==> src/rtl/chan_decim_pkg.sv <==
// -----------------------------------------------------------------------------
// chan_decim_pkg
// Shared types and helpers for the channel-interleaved boxcar decimator and
// its shift/round/saturate stage.
//   shift_t    : 4-bit arithmetic right-shift amount
//   acc_width  : accumulator width for a given sample width and count width
//   sat_hi/lo  : symmetric saturation limits for a signed output width
// -----------------------------------------------------------------------------
package chan_decim_pkg;

  typedef logic [3:0] shift_t;

  // Accumulator holds up to 2^cw samples of dw bits without wrapping.
  function automatic int acc_width(input int dw, input int cw);
    return dw + cw;
  endfunction

  // Symmetric limits: the most negative code is never produced, so the
  // output can always be negated without overflow downstream.
  function automatic int sat_hi(input int ow);
    return (1 << (ow - 1)) - 1;
  endfunction

  function automatic int sat_lo(input int ow);
    return -sat_hi(ow);
  endfunction

endpackage : chan_decim_pkg

==> src/rtl/chan_decim_if.sv <==
// -----------------------------------------------------------------------------
// chan_decim_if
// Sample stream into the decimator and decimated word stream out of it.
//   iq_in/iq_strobe/frame_start : time-multiplexed DSP samples, frame_start
//                                 marks the channel-0 sample
//   dout/dout_strobe            : decimated signed word and its valid
//   dout_chan                   : channel of dout
//   dout_frame                  : first emitted word of a decimated frame
// Modports: master drives samples (DSP side), slave is the decimator.
// -----------------------------------------------------------------------------
interface chan_decim_if #(
  parameter int dw  = 16,
  parameter int ow  = 16,
  parameter int chw = 3
);

  logic signed [dw-1:0]  iq_in;
  logic                  iq_strobe;
  logic                  frame_start;
  logic signed [ow-1:0]  dout;
  logic                  dout_strobe;
  logic [chw-1:0]        dout_chan;
  logic                  dout_frame;

  modport master (
    output iq_in, iq_strobe, frame_start,
    input  dout, dout_strobe, dout_chan, dout_frame
  );

  modport slave (
    input  iq_in, iq_strobe, frame_start,
    output dout, dout_strobe, dout_chan, dout_frame
  );

endinterface : chan_decim_if

==> src/rtl/decim_shift_sat.sv <==
// -----------------------------------------------------------------------------
// decim_shift_sat
// Registered arithmetic right shift + optional rounding + symmetric saturation.
// One register stage; an opaque tag travels alongside the data.
// Optional feature: define CHAN_DECIM_ROUND_EN to add 2^(shift-1) before the
// shift (round half up); otherwise the shift truncates toward -inf.
// Ports:
//   clk, rst       : clock, synchronous active-high reset
//   i_valid/i_data : signed input word (iw bits) and its valid
//   i_shift        : right-shift amount
//   i_tag          : sideband carried with the word
//   o_valid/o_data : registered saturated word (ow bits)
//   o_tag          : registered sideband
//   o_clip         : the word in o_data was clipped (qualified by o_valid)
// -----------------------------------------------------------------------------
module decim_shift_sat
  import chan_decim_pkg::*;
#(
  parameter int iw = 24,
  parameter int ow = 16,
  parameter int tw = 4
) (
  input  logic                 clk,
  input  logic                 rst,
  input  logic                 i_valid,
  input  logic signed [iw-1:0] i_data,
  input  shift_t               i_shift,
  input  logic [tw-1:0]        i_tag,
  output logic                 o_valid,
  output logic signed [ow-1:0] o_data,
  output logic [tw-1:0]        o_tag,
  output logic                 o_clip
);

  // One guard bit so the rounding bias cannot overflow a full-scale sum.
  localparam logic signed [iw:0] L_SAT_HI = (iw+1)'(sat_hi(ow));
  localparam logic signed [iw:0] L_SAT_LO = (iw+1)'(sat_lo(ow));

  logic signed [iw:0]   w_ext;
  logic signed [iw:0]   w_bias;
  logic signed [iw:0]   w_rnd;
  logic signed [iw:0]   w_shr;
  logic signed [ow-1:0] w_sat;
  logic                 w_clip;

  // NOTE: every signal written here gets a default before any branch, so no
  // path leaves it unassigned and no latch is inferred.
  always_comb begin
    w_ext  = {i_data[iw-1], i_data};
`ifdef CHAN_DECIM_ROUND_EN
    w_bias = (i_shift != '0) ? ((iw+1)'(1) <<< (i_shift - 4'd1)) : '0;
`else
    w_bias = '0;
`endif
    w_rnd  = w_ext + w_bias;
    w_shr  = w_rnd >>> i_shift;
    w_sat  = w_shr[ow-1:0];
    w_clip = 1'b0;
    if (w_shr > L_SAT_HI) begin
      w_sat  = L_SAT_HI[ow-1:0];
      w_clip = 1'b1;
    end else if (w_shr < L_SAT_LO) begin
      w_sat  = L_SAT_LO[ow-1:0];
      w_clip = 1'b1;
    end
  end

  // NOTE: clocked state uses non-blocking assignments so every register
  // samples the pre-edge values regardless of statement order.
  always_ff @(posedge clk) begin
    if (rst) begin
      o_valid <= 1'b0;
      o_data  <= '0;
      o_tag   <= '0;
      o_clip  <= 1'b0;
    end else begin
      o_valid <= i_valid;
      o_clip  <= i_valid & w_clip;
      if (i_valid) begin
        o_data <= w_sat;
        o_tag  <= i_tag;
      end
    end
  end

endmodule : decim_shift_sat

==> src/rtl/chan_decim.sv <==
// -----------------------------------------------------------------------------
// chan_decim
// Channel-interleaved boxcar decimator feeding the circular waveform buffer.
// Each channel is summed over N = max(wave_cnt,1) frames, shifted right by
// wave_shift, saturated symmetrically, and emitted two cycles after the
// channel's last-frame sample. No backpressure: the consumer takes every word.
// Optional feature: CHAN_DECIM_ROUND_EN enables round-half-up before the shift
// (implemented in decim_shift_sat); latency is the same either way.
// Ports:
//   clk, rst    : clock, synchronous active-high reset
//   io          : chan_decim_if slave (samples in, decimated words out)
//   wave_cnt    : frames per output, 0 behaves as 1 (latched per period)
//   wave_shift  : right shift of the sum (latched per period)
//   chan_mask   : 1 = channel emitted (latched per period)
//   sat_clear   : clears sat_flag (a simultaneous clip wins)
//   sat_flag    : sticky saturation indicator
//   frame_err   : sticky, more than nch strobes between frame_starts
// -----------------------------------------------------------------------------
module chan_decim
  import chan_decim_pkg::*;
#(
  parameter int dw  = 16,
  parameter int ow  = 16,
  parameter int cw  = 8,
  parameter int nch = 8,
  parameter int chw = 3
) (
  input  logic            clk,
  input  logic            rst,
  chan_decim_if.slave     io,
  input  logic [cw-1:0]   wave_cnt,
  input  shift_t          wave_shift,
  input  logic [nch-1:0]  chan_mask,
  input  logic            sat_clear,
  output logic            sat_flag,
  output logic            frame_err
);

  localparam int             aw     = acc_width(dw, cw);
  localparam logic [chw:0]   L_FULL = (chw+1)'(nch);
  localparam logic [chw:0]   L_CNT1 = (chw+1)'(1);
  localparam logic [cw-1:0]  L_ONE  = cw'(1);

  // Frame/channel sequencing state.
  logic              r_synced;
  logic [chw:0]      r_cnt;        // strobes seen in the current frame
  logic [cw-1:0]     r_fcnt;       // frame index within the period
  logic [cw-1:0]     r_n;          // frames per period, latched
  shift_t            r_shift;
  logic [nch-1:0]    r_mask;
  logic              r_emit_seen;  // a word already left this frame
  logic              r_frame_err;
  logic              r_sat_flag;

  logic signed [aw-1:0] r_acc [nch];

  // Pipeline stage 1: full-period sum.
  logic                 r_s1_valid;
  logic signed [aw-1:0] r_s1_sum;
  shift_t               r_s1_shift;
  logic [chw:0]         r_s1_tag;  // {first word of frame, channel}

  logic                 w_fs_hit;
  logic                 w_overrun;
  logic                 w_accept;
  logic [chw-1:0]       w_ch;
  logic [cw-1:0]        w_new_fidx;
  logic [cw-1:0]        w_fidx;
  logic                 w_period_start;
  logic [cw-1:0]        w_n_next;
  logic [cw-1:0]        w_n;
  shift_t               w_shift;
  logic [nch-1:0]       w_mask;
  logic                 w_first;
  logic                 w_last;
  logic                 w_emit;
  logic                 w_first_emit;
  logic signed [aw-1:0] w_iq_ext;
  logic signed [aw-1:0] w_sum;

  logic                 w_s2_valid;
  logic signed [ow-1:0] w_s2_data;
  logic [chw:0]         w_s2_tag;
  logic                 w_s2_clip;

  always_comb begin
    // frame_start only counts when it comes with a sample.
    w_fs_hit  = io.iq_strobe & io.frame_start;
    w_overrun = io.iq_strobe & ~io.frame_start & r_synced & (r_cnt == L_FULL);
    w_accept  = w_fs_hit | (io.iq_strobe & r_synced & (r_cnt != L_FULL));
    w_ch      = w_fs_hit ? '0 : r_cnt[chw-1:0];

    // A new frame wraps to index 0 after the period's last frame; before
    // sync the first frame_start always opens a period.
    w_new_fidx = (!r_synced || (r_fcnt == r_n - L_ONE)) ? '0 : r_fcnt + L_ONE;
    w_fidx     = w_fs_hit ? w_new_fidx : r_fcnt;
    w_period_start = w_fs_hit & (w_new_fidx == '0);

    // Configuration is sampled at the channel-0 strobe of a period and must
    // already apply to that strobe, hence the bypass around the latches.
    w_n_next = (wave_cnt == '0) ? L_ONE : wave_cnt;
    w_n      = w_period_start ? w_n_next   : r_n;
    w_shift  = w_period_start ? wave_shift : r_shift;
    w_mask   = w_period_start ? chan_mask  : r_mask;

    w_first = (w_fidx == '0);
    w_last  = (w_fidx == w_n - L_ONE);
    w_emit  = w_accept & w_last & w_mask[w_ch];
    w_first_emit = w_fs_hit | ~r_emit_seen;

    w_iq_ext = {{cw{io.iq_in[dw-1]}}, io.iq_in};
    // With N==1 the sample is both first and last, so the sum is iq_in alone.
    w_sum    = w_first ? w_iq_ext : r_acc[w_ch] + w_iq_ext;
  end

  always_ff @(posedge clk) begin
    if (rst) begin
      r_synced    <= 1'b0;
      r_cnt       <= '0;
      r_fcnt      <= '0;
      r_n         <= L_ONE;
      r_shift     <= '0;
      r_mask      <= '0;
      r_emit_seen <= 1'b0;
      r_frame_err <= 1'b0;
      r_sat_flag  <= 1'b0;
      r_s1_valid  <= 1'b0;
      r_s1_sum    <= '0;
      r_s1_shift  <= '0;
      r_s1_tag    <= '0;
    end else begin
      if (w_fs_hit) begin
        r_synced <= 1'b1;
        r_cnt    <= L_CNT1;
        r_fcnt   <= w_new_fidx;
        if (w_period_start) begin
          r_n     <= w_n_next;
          r_shift <= wave_shift;
          r_mask  <= chan_mask;
        end
      end else if (w_accept) begin
        r_cnt <= r_cnt + L_CNT1;
      end

      if (w_overrun) r_frame_err <= 1'b1;

      if (w_fs_hit)    r_emit_seen <= w_emit;
      else if (w_emit) r_emit_seen <= 1'b1;

      // Set has priority over clear so a clip is never lost.
      r_sat_flag <= (r_sat_flag & ~sat_clear) | (w_s2_valid & w_s2_clip);

      r_s1_valid <= w_emit;
      if (w_emit) begin
        r_s1_sum   <= w_sum;
        r_s1_shift <= w_shift;
        r_s1_tag   <= {w_first_emit, w_ch};
      end
    end
  end

  // NOTE: the accumulator array is deliberately not reset: the first frame of
  // every period overwrites each entry, and a reset would prevent mapping it
  // onto distributed RAM.
  always_ff @(posedge clk) begin
    if (w_accept) r_acc[w_ch] <= w_sum;
  end

  decim_shift_sat #(
    .iw (aw),
    .ow (ow),
    .tw (chw + 1)
  ) u_shift_sat (
    .clk     (clk),
    .rst     (rst),
    .i_valid (r_s1_valid),
    .i_data  (r_s1_sum),
    .i_shift (r_s1_shift),
    .i_tag   (r_s1_tag),
    .o_valid (w_s2_valid),
    .o_data  (w_s2_data),
    .o_tag   (w_s2_tag),
    .o_clip  (w_s2_clip)
  );

  assign io.dout        = w_s2_data;
  assign io.dout_strobe = w_s2_valid;
  assign io.dout_chan   = w_s2_tag[chw-1:0];
  assign io.dout_frame  = w_s2_tag[chw];
  assign sat_flag       = r_sat_flag;
  assign frame_err      = r_frame_err;

endmodule : chan_decim

==> src/flat_wrapper.sv <==
// flat-port wrapper written by rule: the top's interface ports become plain ports
module chan_decim_flat import chan_decim_pkg::*;
#(
  parameter int dw  = 16,
  parameter int ow  = 16,
  parameter int cw  = 8,
  parameter int nch = 8,
  parameter int chw = 3
)
  (clk, rst, wave_cnt, wave_shift, chan_mask, sat_clear, sat_flag, frame_err, io_iq_in, io_iq_strobe, io_frame_start, io_dout, io_dout_strobe, io_dout_chan, io_dout_frame);
  chan_decim_if #(.dw(dw), .ow(ow), .chw(chw)) io_i ();
  input  logic clk;
  input  logic rst;
  input  logic [cw-1:0] wave_cnt;
  input  shift_t wave_shift;
  input  logic [nch-1:0] chan_mask;
  input  logic sat_clear;
  output logic sat_flag;
  output logic frame_err;
  input wire logic [$bits(io_i.iq_in)-1:0] io_iq_in;
  input wire logic [$bits(io_i.iq_strobe)-1:0] io_iq_strobe;
  input wire logic [$bits(io_i.frame_start)-1:0] io_frame_start;
  output wire logic [$bits(io_i.dout)-1:0] io_dout;
  output wire logic [$bits(io_i.dout_strobe)-1:0] io_dout_strobe;
  output wire logic [$bits(io_i.dout_chan)-1:0] io_dout_chan;
  output wire logic [$bits(io_i.dout_frame)-1:0] io_dout_frame;
  assign io_i.iq_in = io_iq_in;
  assign io_i.iq_strobe = io_iq_strobe;
  assign io_i.frame_start = io_frame_start;
  assign io_dout = io_i.dout;
  assign io_dout_strobe = io_i.dout_strobe;
  assign io_dout_chan = io_i.dout_chan;
  assign io_dout_frame = io_i.dout_frame;
  chan_decim #(.dw(dw), .ow(ow), .cw(cw), .nch(nch), .chw(chw)) u_core (.clk(clk), .rst(rst), .io(io_i), .wave_cnt(wave_cnt), .wave_shift(wave_shift), .chan_mask(chan_mask), .sat_clear(sat_clear), .sat_flag(sat_flag), .frame_err(frame_err));
endmodule
==> config.mk <==
export PLATFORM = ihp-sg13g2
export DESIGN_NAME = chan_decim_flat
export DESIGN_NICKNAME = d
export VERILOG_FILES = /design/src/rtl/chan_decim_pkg.sv /design/src/rtl/chan_decim_if.sv /design/src/rtl/decim_shift_sat.sv /design/src/rtl/chan_decim.sv /design/src/flat_wrapper.sv
export SDC_FILE = /design/constraint.sdc
export NUM_CORES = 1
export LEC_CHECK = 0
export BUFFER_PORTS_ARGS = -buffer_cell sg13g2_buf_2
export CAP_MARGIN = 10
export CORE_ASPECT_RATIO = 0.8
export CORE_MARGIN = 30
export CORE_UTILIZATION = 59
export CTS_CLUSTER_DIAMETER = 60
export CTS_CLUSTER_SIZE = 4
export DETAILED_ROUTE_END_ITERATION = 10
export PLACE_DENSITY = 0.83
export SETUP_SLACK_MARGIN = 0.4
export SLEW_MARGIN = 30
export SYNTH_ARGS = -nofsm -noshare
export SYNTH_HDL_FRONTEND = slang
export SYNTH_SLANG_ARGS = --single-unit
export TNS_END_PERCENT = 5
==> constraint.sdc <==
create_clock -name clk -period 5.5 [get_ports clk]
set_input_delay 1.65 -clock clk [delete_from_list [all_inputs] [get_ports clk]]
set_output_delay 1.65 -clock clk [all_outputs]
set_load 0.03 [all_outputs]
==> results of run 1 <==
registers in the layout, summed over array words and instances (netlist names), 4 cells and up:
signal / count
u_core.r_s1_shift: 4
u_core.u_shift_sat.o_data: 16
u_core.r_fcnt: 8
u_core.r_s1_sum: 24
u_core.r_n: 8
u_core.r_cnt: 4
u_core.r_mask: 8
u_core.r_s1_tag: 4
u_core.r_acc: 192
u_core.r_shift: 4
u_core.u_shift_sat.o_tag: 4
power by group through the flow:
| stage | sequential, W | combinational (W) | clock, W |
|---|---|---|---|
| 2_1_floorplan | 0.00310 | 0.000741 | 0 |
| 3_3_place_gp | 0.00312 | 0.000814 | 0 |
| 3_5_place_dp | 0.00313 | 0.000842 | 0 |
| 4_1_cts | 0.00311 | 0.000857 | 0.00345 |
| 5_1_grt | 0.00313 | 0.000963 | 0.00355 |
| 6_report | 0.00311 | 0.000890 | 0.00345 |
critical path, stage by stage:
cell	delay [ns]
buf_2	0.11
and2_1	0.25
buf_1	0.25
buf_1	0.20
o21ai_1	0.10
a221oi_1	0.19
nand3_1	0.33
inv_1	0.15
nand3b_1	0.21
a221oi_1	0.55
nor2_2	0.17
a221oi_1	0.28
nand2_1	0.31
o21ai_1	0.15
logic make-up (layout without fill, tap and decap cells):
| group | count (synthesis) | after routing | share of synthesized area |
|---|---|---|---|
| AO/OA/AOI/OAI | 548 | 548 | 0.163 |
| AND/OR/NAND/NOR | 902 | 902 | 0.248 |
| other | 1 | 283 | 0.000216 |
| XOR/XNOR | 30 | 30 | 0.0130 |
| multiplexers | 109 | 109 | 0.0595 |
| buffers and inverters | 324 | 426 | 0.103 |
| flip-flops | 283 | 283 | 0.413 |
metal layers:
metal,vias to the layer above,share of wire
Metal5,-,0.0026
Metal2,8175,0.47
Metal3,1043,0.45
Metal1,8351,-
Metal4,30,0.078
cell usage in the layout (no fill, tap or decap), types with 41 or more instances in the layout:
master and instances:
inv_1 52, a21oi_1 149, a221oi_1 49, and2_1 55, a22oi_1 62, o21ai_1 259, nand2_1 323, buf_1 208
buf_16 96, nor2_1 135, and4_1 41, nand4_1 43, nand3_1 47, buf_2 64, tiehi 283, dfrbpq_1 283
mux2_1 108
how the worst max path moves through the flow:
| stage | cells after the start | startpoint | endpoint | slack (ns) |
|---|---|---|---|---|
| after global placement | 14 | io_frame_start | u_core.r_s1_sum[20] | 0.71 |
| after floorplan | 20 | io_iq_strobe | u_core.r_acc[2][16] | 1.72 |
| after global routing | 14 | io_iq_strobe | u_core.r_acc[5][18] | 0.70 |
| after CTS | 14 | io_iq_strobe | u_core.r_acc[1][18] | 1.04 |
| final | 14 | io_iq_strobe | u_core.r_acc[1][18] | 0.86 |
| after detailed placement | 14 | io_iq_strobe | u_core.r_acc[2][18] | 0.64 |
cell type report:
type	instances	share of cell area
clock inverter	6	0.000978
inverter	51	0.00741
tie	283	0.0527
timing repair buffer	272	0.0537
sequential	283	0.356
multi-input combinational	1589	0.417
clock buffer	97	0.112
per-stage QoR:
| stage | hold slack, ns | area (µm²) | util | worst slack, ns | cells |
|---|---|---|---|---|---|
| 2_1_floorplan | 0.260 | 35600 | - | 1.72 | 2479 |
| 3_3_place_gp | 0.270 | 34500 | 0.612 | 0.710 | 2478 |
| 3_5_place_dp | 0.274 | 34500 | 0.612 | 0.638 | 2478 |
| 4_1_cts | 0.280 | 38900 | 0.691 | 1.04 | 2581 |
| 5_1_grt | 0.292 | 38900 | 0.691 | 0.701 | 2581 |
| 6_report | 0.280 | 38900 | 0.691 | 0.855 | 2581 |
==> metrics.txt, run 1 <==
CP required=around 5.8 ns; clock slew at reported path FFs=~0.020 ns; Clock Power Share=0.463; Cells after Synth=~2200; I/O pins=64; Setup Skew=between 0.006 and 0.007 ns; Metal2 Use GR=0.269; Initial Util=0.595; dominant cells by area after synthesis=dfrbpq_1, o21ai_1, nand2_1, mux2_1, a21oi_1; Power per Cell Area=191 nW/µm²; diodes inserted=0; routed wl Metal4=5950 µm; Hold Vio Cnt, Final=0; switching pwr=0.00158 W; share of layout cells above drive strength 1=0.0841; R2R Path Start=u_core.r_n[1]; max-fanout violation count=1; Clock Latency Late Sink=around 0.40 ns; area of the multi-input gates=between 15000 and 20000 µm²; post-route setup TNS=0 ns; Num CTS Buffers=90; vias=between 15000 and 20000; CP arrival=~5 ns; internal power=around 0.0059 W; DRT antenna net count=0; overall power=approximately 0.0075 W; vias per cell=6.82; Worst Max-Slew Pin Slew=about 0.70 ns; DRC viols=0; max cap viols=0; Synth top area share=0.413; initial DRC count=approximately 1400; Post-synth top cells=nand2_1, dfrbpq_1, o21ai_1, a21oi_1, nor2_1; largest net degree at the start of global routing=17; # resized after CTS=0; hold path endpoint=u_core.r_acc[2][7]; final wirelength=~76000 µm; reg2reg end=u_core.r_s1_sum[20]; fmax=215 MHz; Pre-antenna DRT Iters=5; top-count cell post-synth=nand2_1; total gr overflow=0; CTS tree=done; RSZ-0062 raised after global routing=no; clk buf depth=3; Post-DP HPWL=56900 µm; Logic pwr share=0.119; layout filler cell count=about 2600; P&R area growth vs syn=16.0%; critical path endpoint category=flop; Final Wtd Congestion=between 0.5 and 0.6; startpoint types=input port; routed wl Metal3=between 30000 and 40000 µm; Metal2 wire length=~36000 µm; Placeable Area=roughly 56000 µm²; max_slew headroom=0.722; initial antenna violation count=0; Global Route Usage Sum=0.109; Synth area leader=dfrbpq_1; Die Wd=roughly 330 µm; Wirelength per Cell=~30 µm; # rows=56; hold path startpoint=u_core.r_acc[2][7]; Max FO, Critical Path=8; Syn Area/Cell=~15 µm²; # Taps=0; Final #Nets=around 2600; post-synthesis sequential area ratio=0.413; worst hold path type=flop to flop; Switching Fraction=0.212; global route hottest layer=Metal2; max-slew violation count=0; run status=finished, violations left; warning count from the yosys run=1; root buffer cell=buf_8; Leak Pwr=between 1000 and 1500 nW; grt Metal3 use=0.174; post-CTS setup buffers=0; final setup fails=0; IO Port Bufs=63; Worst IR Drop VDD=~0.0029 V; clock period minus worst slack=about 4.6 ns; total clock sinks=roughly 280; netlist area before placement=around 34000 µm²; H-tree level count=4; register area=13900 µm²; FF-to-FF path depth=13; die area=89300 µm²; ys flop type=dfrbpq_1; Sequential Power Share=0.418; failing checks=max-fanout violations; Period Utilization, post-route=0.845; cts hold-fix bufs=0; hold path depth=2; Distinct cells, synth=40; Crit Path Class=input port to flop; Die H=between 200 and 300 µm; #FFs+latches synth=283; first-pass GRT wire length=roughly 120000 µm; reg2reg setup slack=roughly 1.5 ns; vias in the first global route=around 17000; Metal4 usage=0.00492
No activity file was read; power rests on OpenSTA's default activity.
==> run 2: changes to the inputs <==
Settings changed: ABC_AREA from default to 1, PLACE_DENSITY 0.83 to 0.84.
Clock period 5.5 ns to 4.6 ns, I/O delays scaled along.
==> metrics.txt, run 2 <==
initial DRC count=1197 (-17%); H-tree level count=4 (unchanged); run status=finished, violations left; # Taps=0 (unchanged); max-fanout violation count=1 (unchanged); diodes inserted=0 (unchanged); warning count from the yosys run=1 (unchanged); failing checks=max-fanout violations; DRC viols=0 (unchanged); Area after DPL=30400 µm² (-12%); Power per Cell Area=269 nW/µm² (+41%); DRT antenna net count=0 (unchanged); Worst IR Drop VDD=0.00420 V (+47%); Synth area leader=dfrbpq_1; die area=76500 µm² (-14%); most frequent cells in the layout=dfrbpq_1, tiehi, nor2_1; register area=13900 µm² (unchanged); slowest stage cell, crit path=nand3_1; RSZ-0062 raised after global routing=yes; #FFs+latches synth=283 (unchanged); P&R area growth vs syn=28.3%; Syn Area/Cell=14.8 µm² (-3.0%); max_slew headroom=0.785 (+0.0630); post-route setup TNS=0 ns (unchanged); Distinct cells, synth=35 (-13%); Max FO, Critical Path=7 (-1); Hold Vio Cnt, Final=0 (unchanged); Final #Nets=2442 (-6.5%); Initial Util=0.593 (-0.00207); Finished Layout Cells=2410 (-6.6%); vias in the first global route=14200 (-15%); clk buf depth=3 (unchanged); Wirelength per Cell=27.3 µm (-7.8%); first-pass GRT wire length=97200 µm (-16%); Pre-antenna DRT Iters=6 (+1); final setup fails=0 (unchanged); dominant cells by area after synthesis=dfrbpq_1, nand2_1, nor2_1, a21oi_1, o21ai_1; share of layout cells above drive strength 1=0.103 (+0.0188); initial antenna violation count=0 (unchanged); Clock Latency Late Sink=0.41 ns (about the same); total clock sinks=283 (unchanged); Leak Pwr=991 nW (-28%); # rows=51 (-8.9%); fmax=236 MHz; Final Wtd Congestion=0.521 (-4.7%); Post-DP HPWL=44600 µm (-22%); root buffer cell=buf_8; hold path startpoint=u_core.frame_err; crit-path most repeated cell=buf_1; startpoint types=input port; Die H=254 µm (-7.3%); clock period minus worst slack=between 4 and 5 ns; Setup Skew=0.0138 ns (+0.00741 ns); post-synthesis sequential area ratio=0.502 (+0.0891); critical path endpoint category=flop; vias per cell=6.19 (-9.3%); I/O pins=64 (unchanged); Crit Path Class=input port to flop; final hold slack=0.293 ns (+0.0126 ns); Num CTS Buffers=89 (-1.1%); R2R Path Start=u_core.r_n[0]; Post-synth top cells=nand2_1, dfrbpq_1, nor2_1, a21oi_1, inv_1; Critical path origin=io_iq_strobe; max cap viols=0 (unchanged); final non-filler cell area=35400 µm² (-9.0%); Placed Cells=2254 (-9.0%); CP required=4.88 ns (-0.87 ns); netlist area before placement=27600 µm² (-18%); clock slew at reported path FFs=0.02 ns (about the same); top-count cell post-synth=nand2_1; IO Port Bufs=63 (unchanged); largest net degree at the start of global routing=17 (unchanged); ys flop type=dfrbpq_1; Top Registers=u_core.r_acc: 192 flops, u_core.r_s1_sum: 24 flops, u_core.u_shift_sat.o_data: 16 flops; max FFs per register=192 (unchanged); Cells after Synth=1862 (-15%); max-slew violation count=0 (unchanged); area of the multi-input gates=11900 µm² (-27%); Worst Max-Slew Pin Slew=0.538 ns (-0.158 ns); CP arrival=4.52 ns (-0.38 ns); total gr overflow=0 (unchanged); Synth top area share=0.502 (+0.0891); Period Utilization, post-route=0.921; cts hold-fix bufs=0 (unchanged); vias=14900 (-15%); CTS tree=done; Placeable Area=46500 µm² (-17%); crit-path max cell delay=0.19 ns (-0.36 ns); worst hold path type=flop to flop; Global Route Usage Sum=0.107 (-0.00212); Die Wd=302 µm (-7.6%); final wirelength=65700 µm (-14%); layout filler cell count=1827 (-29%); Biggest register=u_core.r_acc
[run 2: cell count changes after synthesis, sizes merged, moves of 39 or more]
cell and change:
nor4 -43, a21oi +62, and2 -48, a221oi -42, and3 -39, buf -145, inv +98, mux2 -71
nor2 +139, o21ai -116
[run 2: worst paths after layout]
check / end / slack [ns] / depth (start not counted)
worst max-delay path: u_core.r_s1_sum[2] / 0.36 / 34
worst min-delay path: u_core.frame_err / 0.29 / 2
worst max register to register: u_core.r_s1_sum[17] / 0.92 / 28
worst min register to register: u_core.frame_err / 0.29 / 2
[run 2: repair_timing]
| action | 4_1_cts | 5_1_grt |
|---|---|---|
| setup buffers | 0 | 56 |
| setup endpoints to repair | 47 | 114 |
| resized for setup | 2 | 51 |
| pin swaps | 0 | 22 |
[run 2: critical path: cells and delay by family]
kind | cells | cell delay [ns]
AO/OA/AOI/OAI | 4 | 0.46
AND/OR/NAND/NOR | 6 | 0.70
buffers and inverters | 23 | 1.76
XOR/XNOR | 1 | 0.19
[run 2: through the flow]
stage,power (W),utilization,setup slack (ns)
after floorplan,0.00482,-,0.858
after global placement,0.00516,0.653,0.133
after detailed placement,0.00522,0.653,0.0209
after CTS,0.00935,0.748,0.410
after global routing,0.00979,0.761,0.178
final,0.00953,0.761,0.361
[run 2: area by class of cell]
type,count,area share
clock buffer,97,0.124
clock inverter,3,0.000563
inverter,149,0.0235
multi-input combinational,1301,0.336
sequential,283,0.391
tie,283,0.0580
timing repair buffer,294,0.0673
[run 2: kinds of logic after synthesis]
logic type / after synthesis / synth area share
other: 1 / 0.000263
xor gates and xnor gates: 48 / 0.0252
DFF: 283 / 0.502
buffers and inverters: 277 / 0.0708
AOI/OAI and AO/OA: 467 / 0.162
and+or+nand+nor: 749 / 0.215
muxes: 37 / 0.0243
[run 2: per-layer routing]
metal	routed length, µm	track usage	part of all wire	up-vias
Metal2	32500	0.261	0.49	6917
Metal5	138	0	0.0021	-
Metal4	5150	0.00667	0.078	20
Metal3	28000	0.170	0.43	785
Metal1	-	-	-	7187
[run 2: power by group]
| part | internal [W] | switching (W) |
|---|---|---|
| registers | 0.00379 | 0.000131 |
| logic | 0.000539 | 0.000939 |
| clock network | 0.00303 | 0.00109 |
| total | 0.00737 | 0.00216 |
==> run 3: changes to the inputs <==
Settings changed: SETUP_SLACK_MARGIN 0.4 to default, SYNTH_HIERARCHICAL from default to 1.
==> metrics.txt, run 3 <==
run status=finished, violations left; failing checks=max-fanout violations; vias in the first global route=14300 (+0.45%); Initial Util=0.604 (+0.0105); Area after DPL=31000 µm² (+1.8%); slowest stage cell, crit path=buf_1; Setup Skew=0.00814 ns (-0.00563 ns); die area=78500 µm² (+2.6%); Synth top area share=0.486 (-0.0165); Global Route Usage Sum=0.103 (-0.00395); post-route worst setup slack=0.369 ns (+0.00729 ns); DRC viols=0 (unchanged); Top Registers=u_core/r_acc: 192 flops, u_core/r_s1_sum: 24 flops, u_core/u_shift_sat/o_data: 16 flops; Distinct cells, synth=38 (+8.6%); root buffer cell=buf_8; final wirelength=62100 µm (-5.6%); post-synthesis sequential area ratio=0.486 (-0.0165); Post-DP HPWL=44500 µm (-0.10%); most frequent cells in the layout=nand2_1, dfrbpq_1, tiehi; Crit Path Class=input port to flop; hold path depth=2 (unchanged); max_slew headroom=0.812 (+0.0269); Die Wd=306 µm (+1.3%); Hold Vio Cnt, Final=0 (unchanged); Final #Nets=2454 (+0.49%); Period Utilization, post-route=0.920 (-0.00159); dominant cells by area after synthesis=dfrbpq_1, a21oi_1, nand2_1, nor2_1, nand3_1; total gr overflow=0 (unchanged); Cells after Synth=1934 (+3.9%); crit-path max cell delay=0.26 ns (+0.07 ns); clock period minus worst slack=4.23 ns (-0.00729 ns); max cap viols=0 (unchanged); # Taps=0 (unchanged); Die H=257 µm (+1.3%); Synth area leader=dfrbpq_1; RSZ-0062 raised after global routing=no; vias per cell=6.08 (-1.8%); Syn Area/Cell=14.8 µm² (-0.46%); max-fanout violation count=1 (unchanged); netlist area before placement=28500 µm² (+3.4%); #FFs+latches synth=283 (unchanged); initial DRC count=908 (-24%); diodes inserted=0 (unchanged); IO Port Bufs=63 (unchanged); CP required=4.86 ns (-0.02 ns); final hold slack=0.293 ns (+0.000230 ns); Placeable Area=47300 µm² (+1.6%); share of layout cells above drive strength 1=0.119 (+0.0165); overall power=0.00889 W (-6.7%); commonest non-fill, non-tap cell in the layout=nand2_1; warning count from the yosys run=5 (+4); Pre-antenna DRT Iters=5 (-1); CTS tree=done; Max FO, Critical Path=8 (+1); Clock Latency Late Sink=0.40 ns (about the same); vias=14700 (-1.3%); fmax=236 MHz (+0.17%); clock slew at reported path FFs=0.02 ns (about the same); Post-synth top cells=nand2_1, dfrbpq_1, nor2_1, a21oi_1, nand3_1; H-tree level count=4 (unchanged); Wirelength per Cell=25.6 µm (-6.0%); I/O pins=64 (unchanged); max-slew violation count=0 (unchanged); Num CTS Buffers=88 (-1.1%); largest net degree at the start of global routing=17 (unchanged); final setup fails=0 (unchanged); P&R area growth vs syn=23.8%; initial antenna violation count=0 (unchanged); post-CTS setup buffers=0 (unchanged); Worst Max-Slew Pin Slew=0.471 ns (-0.0675 ns); # rows=51 (unchanged); DRT antenna net count=0 (unchanged); post-route setup TNS=0 ns (unchanged); first-pass GRT wire length=97500 µm (+0.33%); final non-filler cell area=35400 µm² (-0.24%); Leak Pwr=1030 nW (+3.5%); # resized after CTS=0 (-2); FF-to-FF path depth=27 (-3.6%); cts hold-fix bufs=0 (unchanged); critical path endpoint category=flop; CP arrival=4.49 ns (-0.03 ns); ys flop type=dfrbpq_1; pre-CTS setup slack=0.0820 ns (+0.0612 ns); Final Wtd Congestion=0.520 (about the same); worst hold path type=flop to flop; total clock sinks=283 (unchanged); Worst IR Drop VDD=0.00494 V (+18%); Power per Cell Area=251 nW/µm² (-6.5%); startpoint types=input port; clk buf depth=3 (unchanged); crit-path most repeated cell=nand2_2; Biggest register=u_core/r_acc; max FFs per register=192 (unchanged); top-count cell post-synth=nand2_1
[run 3: cell types whose count changed after synthesis, sizes merged, moves of 19 or more]
cell / previous run / this run
inv: 149 / 116
nor2: 279 / 298
nand3: 47 / 137
o21ai: 143 / 82
mux2: 37 / 0
nor2b: 21 / 44
a21oi: 220 / 260
a22oi: 77 / 41
nand2: 294 / 367
[run 3: per-layer routing]
metal,share of wire,routed length (µm),vias to the layer above,global-route usage
Metal1,-,-,7309,-
Metal2,0.50,31200,6753,0.257
Metal3,0.44,27000,640,0.161
Metal4,0.060,3750,6,0.00454
Metal5,0.00072,45,-,0
[run 3: critical path: cells and delay by family]
family                 cells  cell delay [ns]
AND/OR/NAND/NOR           24             1.89
XOR/XNOR                   1             0.12
AO/OA/AOI/OAI              3             0.40
buffers and inverters      4             0.69
[run 3: final timing paths]
check | from | to | slack, ns
hold / removal | u_core/r_s1_tag[3] | u_core/r_s1_tag[3] | 0.29
setup reg to reg | u_core/r_n[0] | u_core/r_s1_sum[7] | 0.93
setup / recovery | io_iq_strobe | u_core/r_s1_sum[23] | 0.37
hold reg to reg | u_core/r_s1_tag[3] | u_core/r_s1_tag[3] | 0.29
[run 3: report_power, final]
part           internal [W]  switching, W
logic              0.000344      0.000615
clock network       0.00303       0.00106
registers           0.00372      0.000108
total               0.00710       0.00179
[run 3: area by class of cell]
class                   count  area (µm²)
flip-flops and latches    283       13900
multi-input cells        1412       12600
fillers                  1959       11900
clock buffers              97        4380
tie cells                 283        2050
repair buffers            229        1780
inverters                 116         700
clock inverters             1        5.44
[run 3: cells by family after synthesis]
group / synth area share
other: 0.000508
AOI/OAI and AO/OA: 0.138
xor gates and xnor gates: 0.0234
DFF: 0.486
buffers and inverters: 0.0737
and+or+nand+nor: 0.278
[run 3: through the flow]
stage                     instances   util
final                          2421  0.748
after global routing           2421  0.748
after CTS                      2421  0.748
after detailed placement       2323  0.655
after global placement         2323  0.655
after floorplan                2215      -
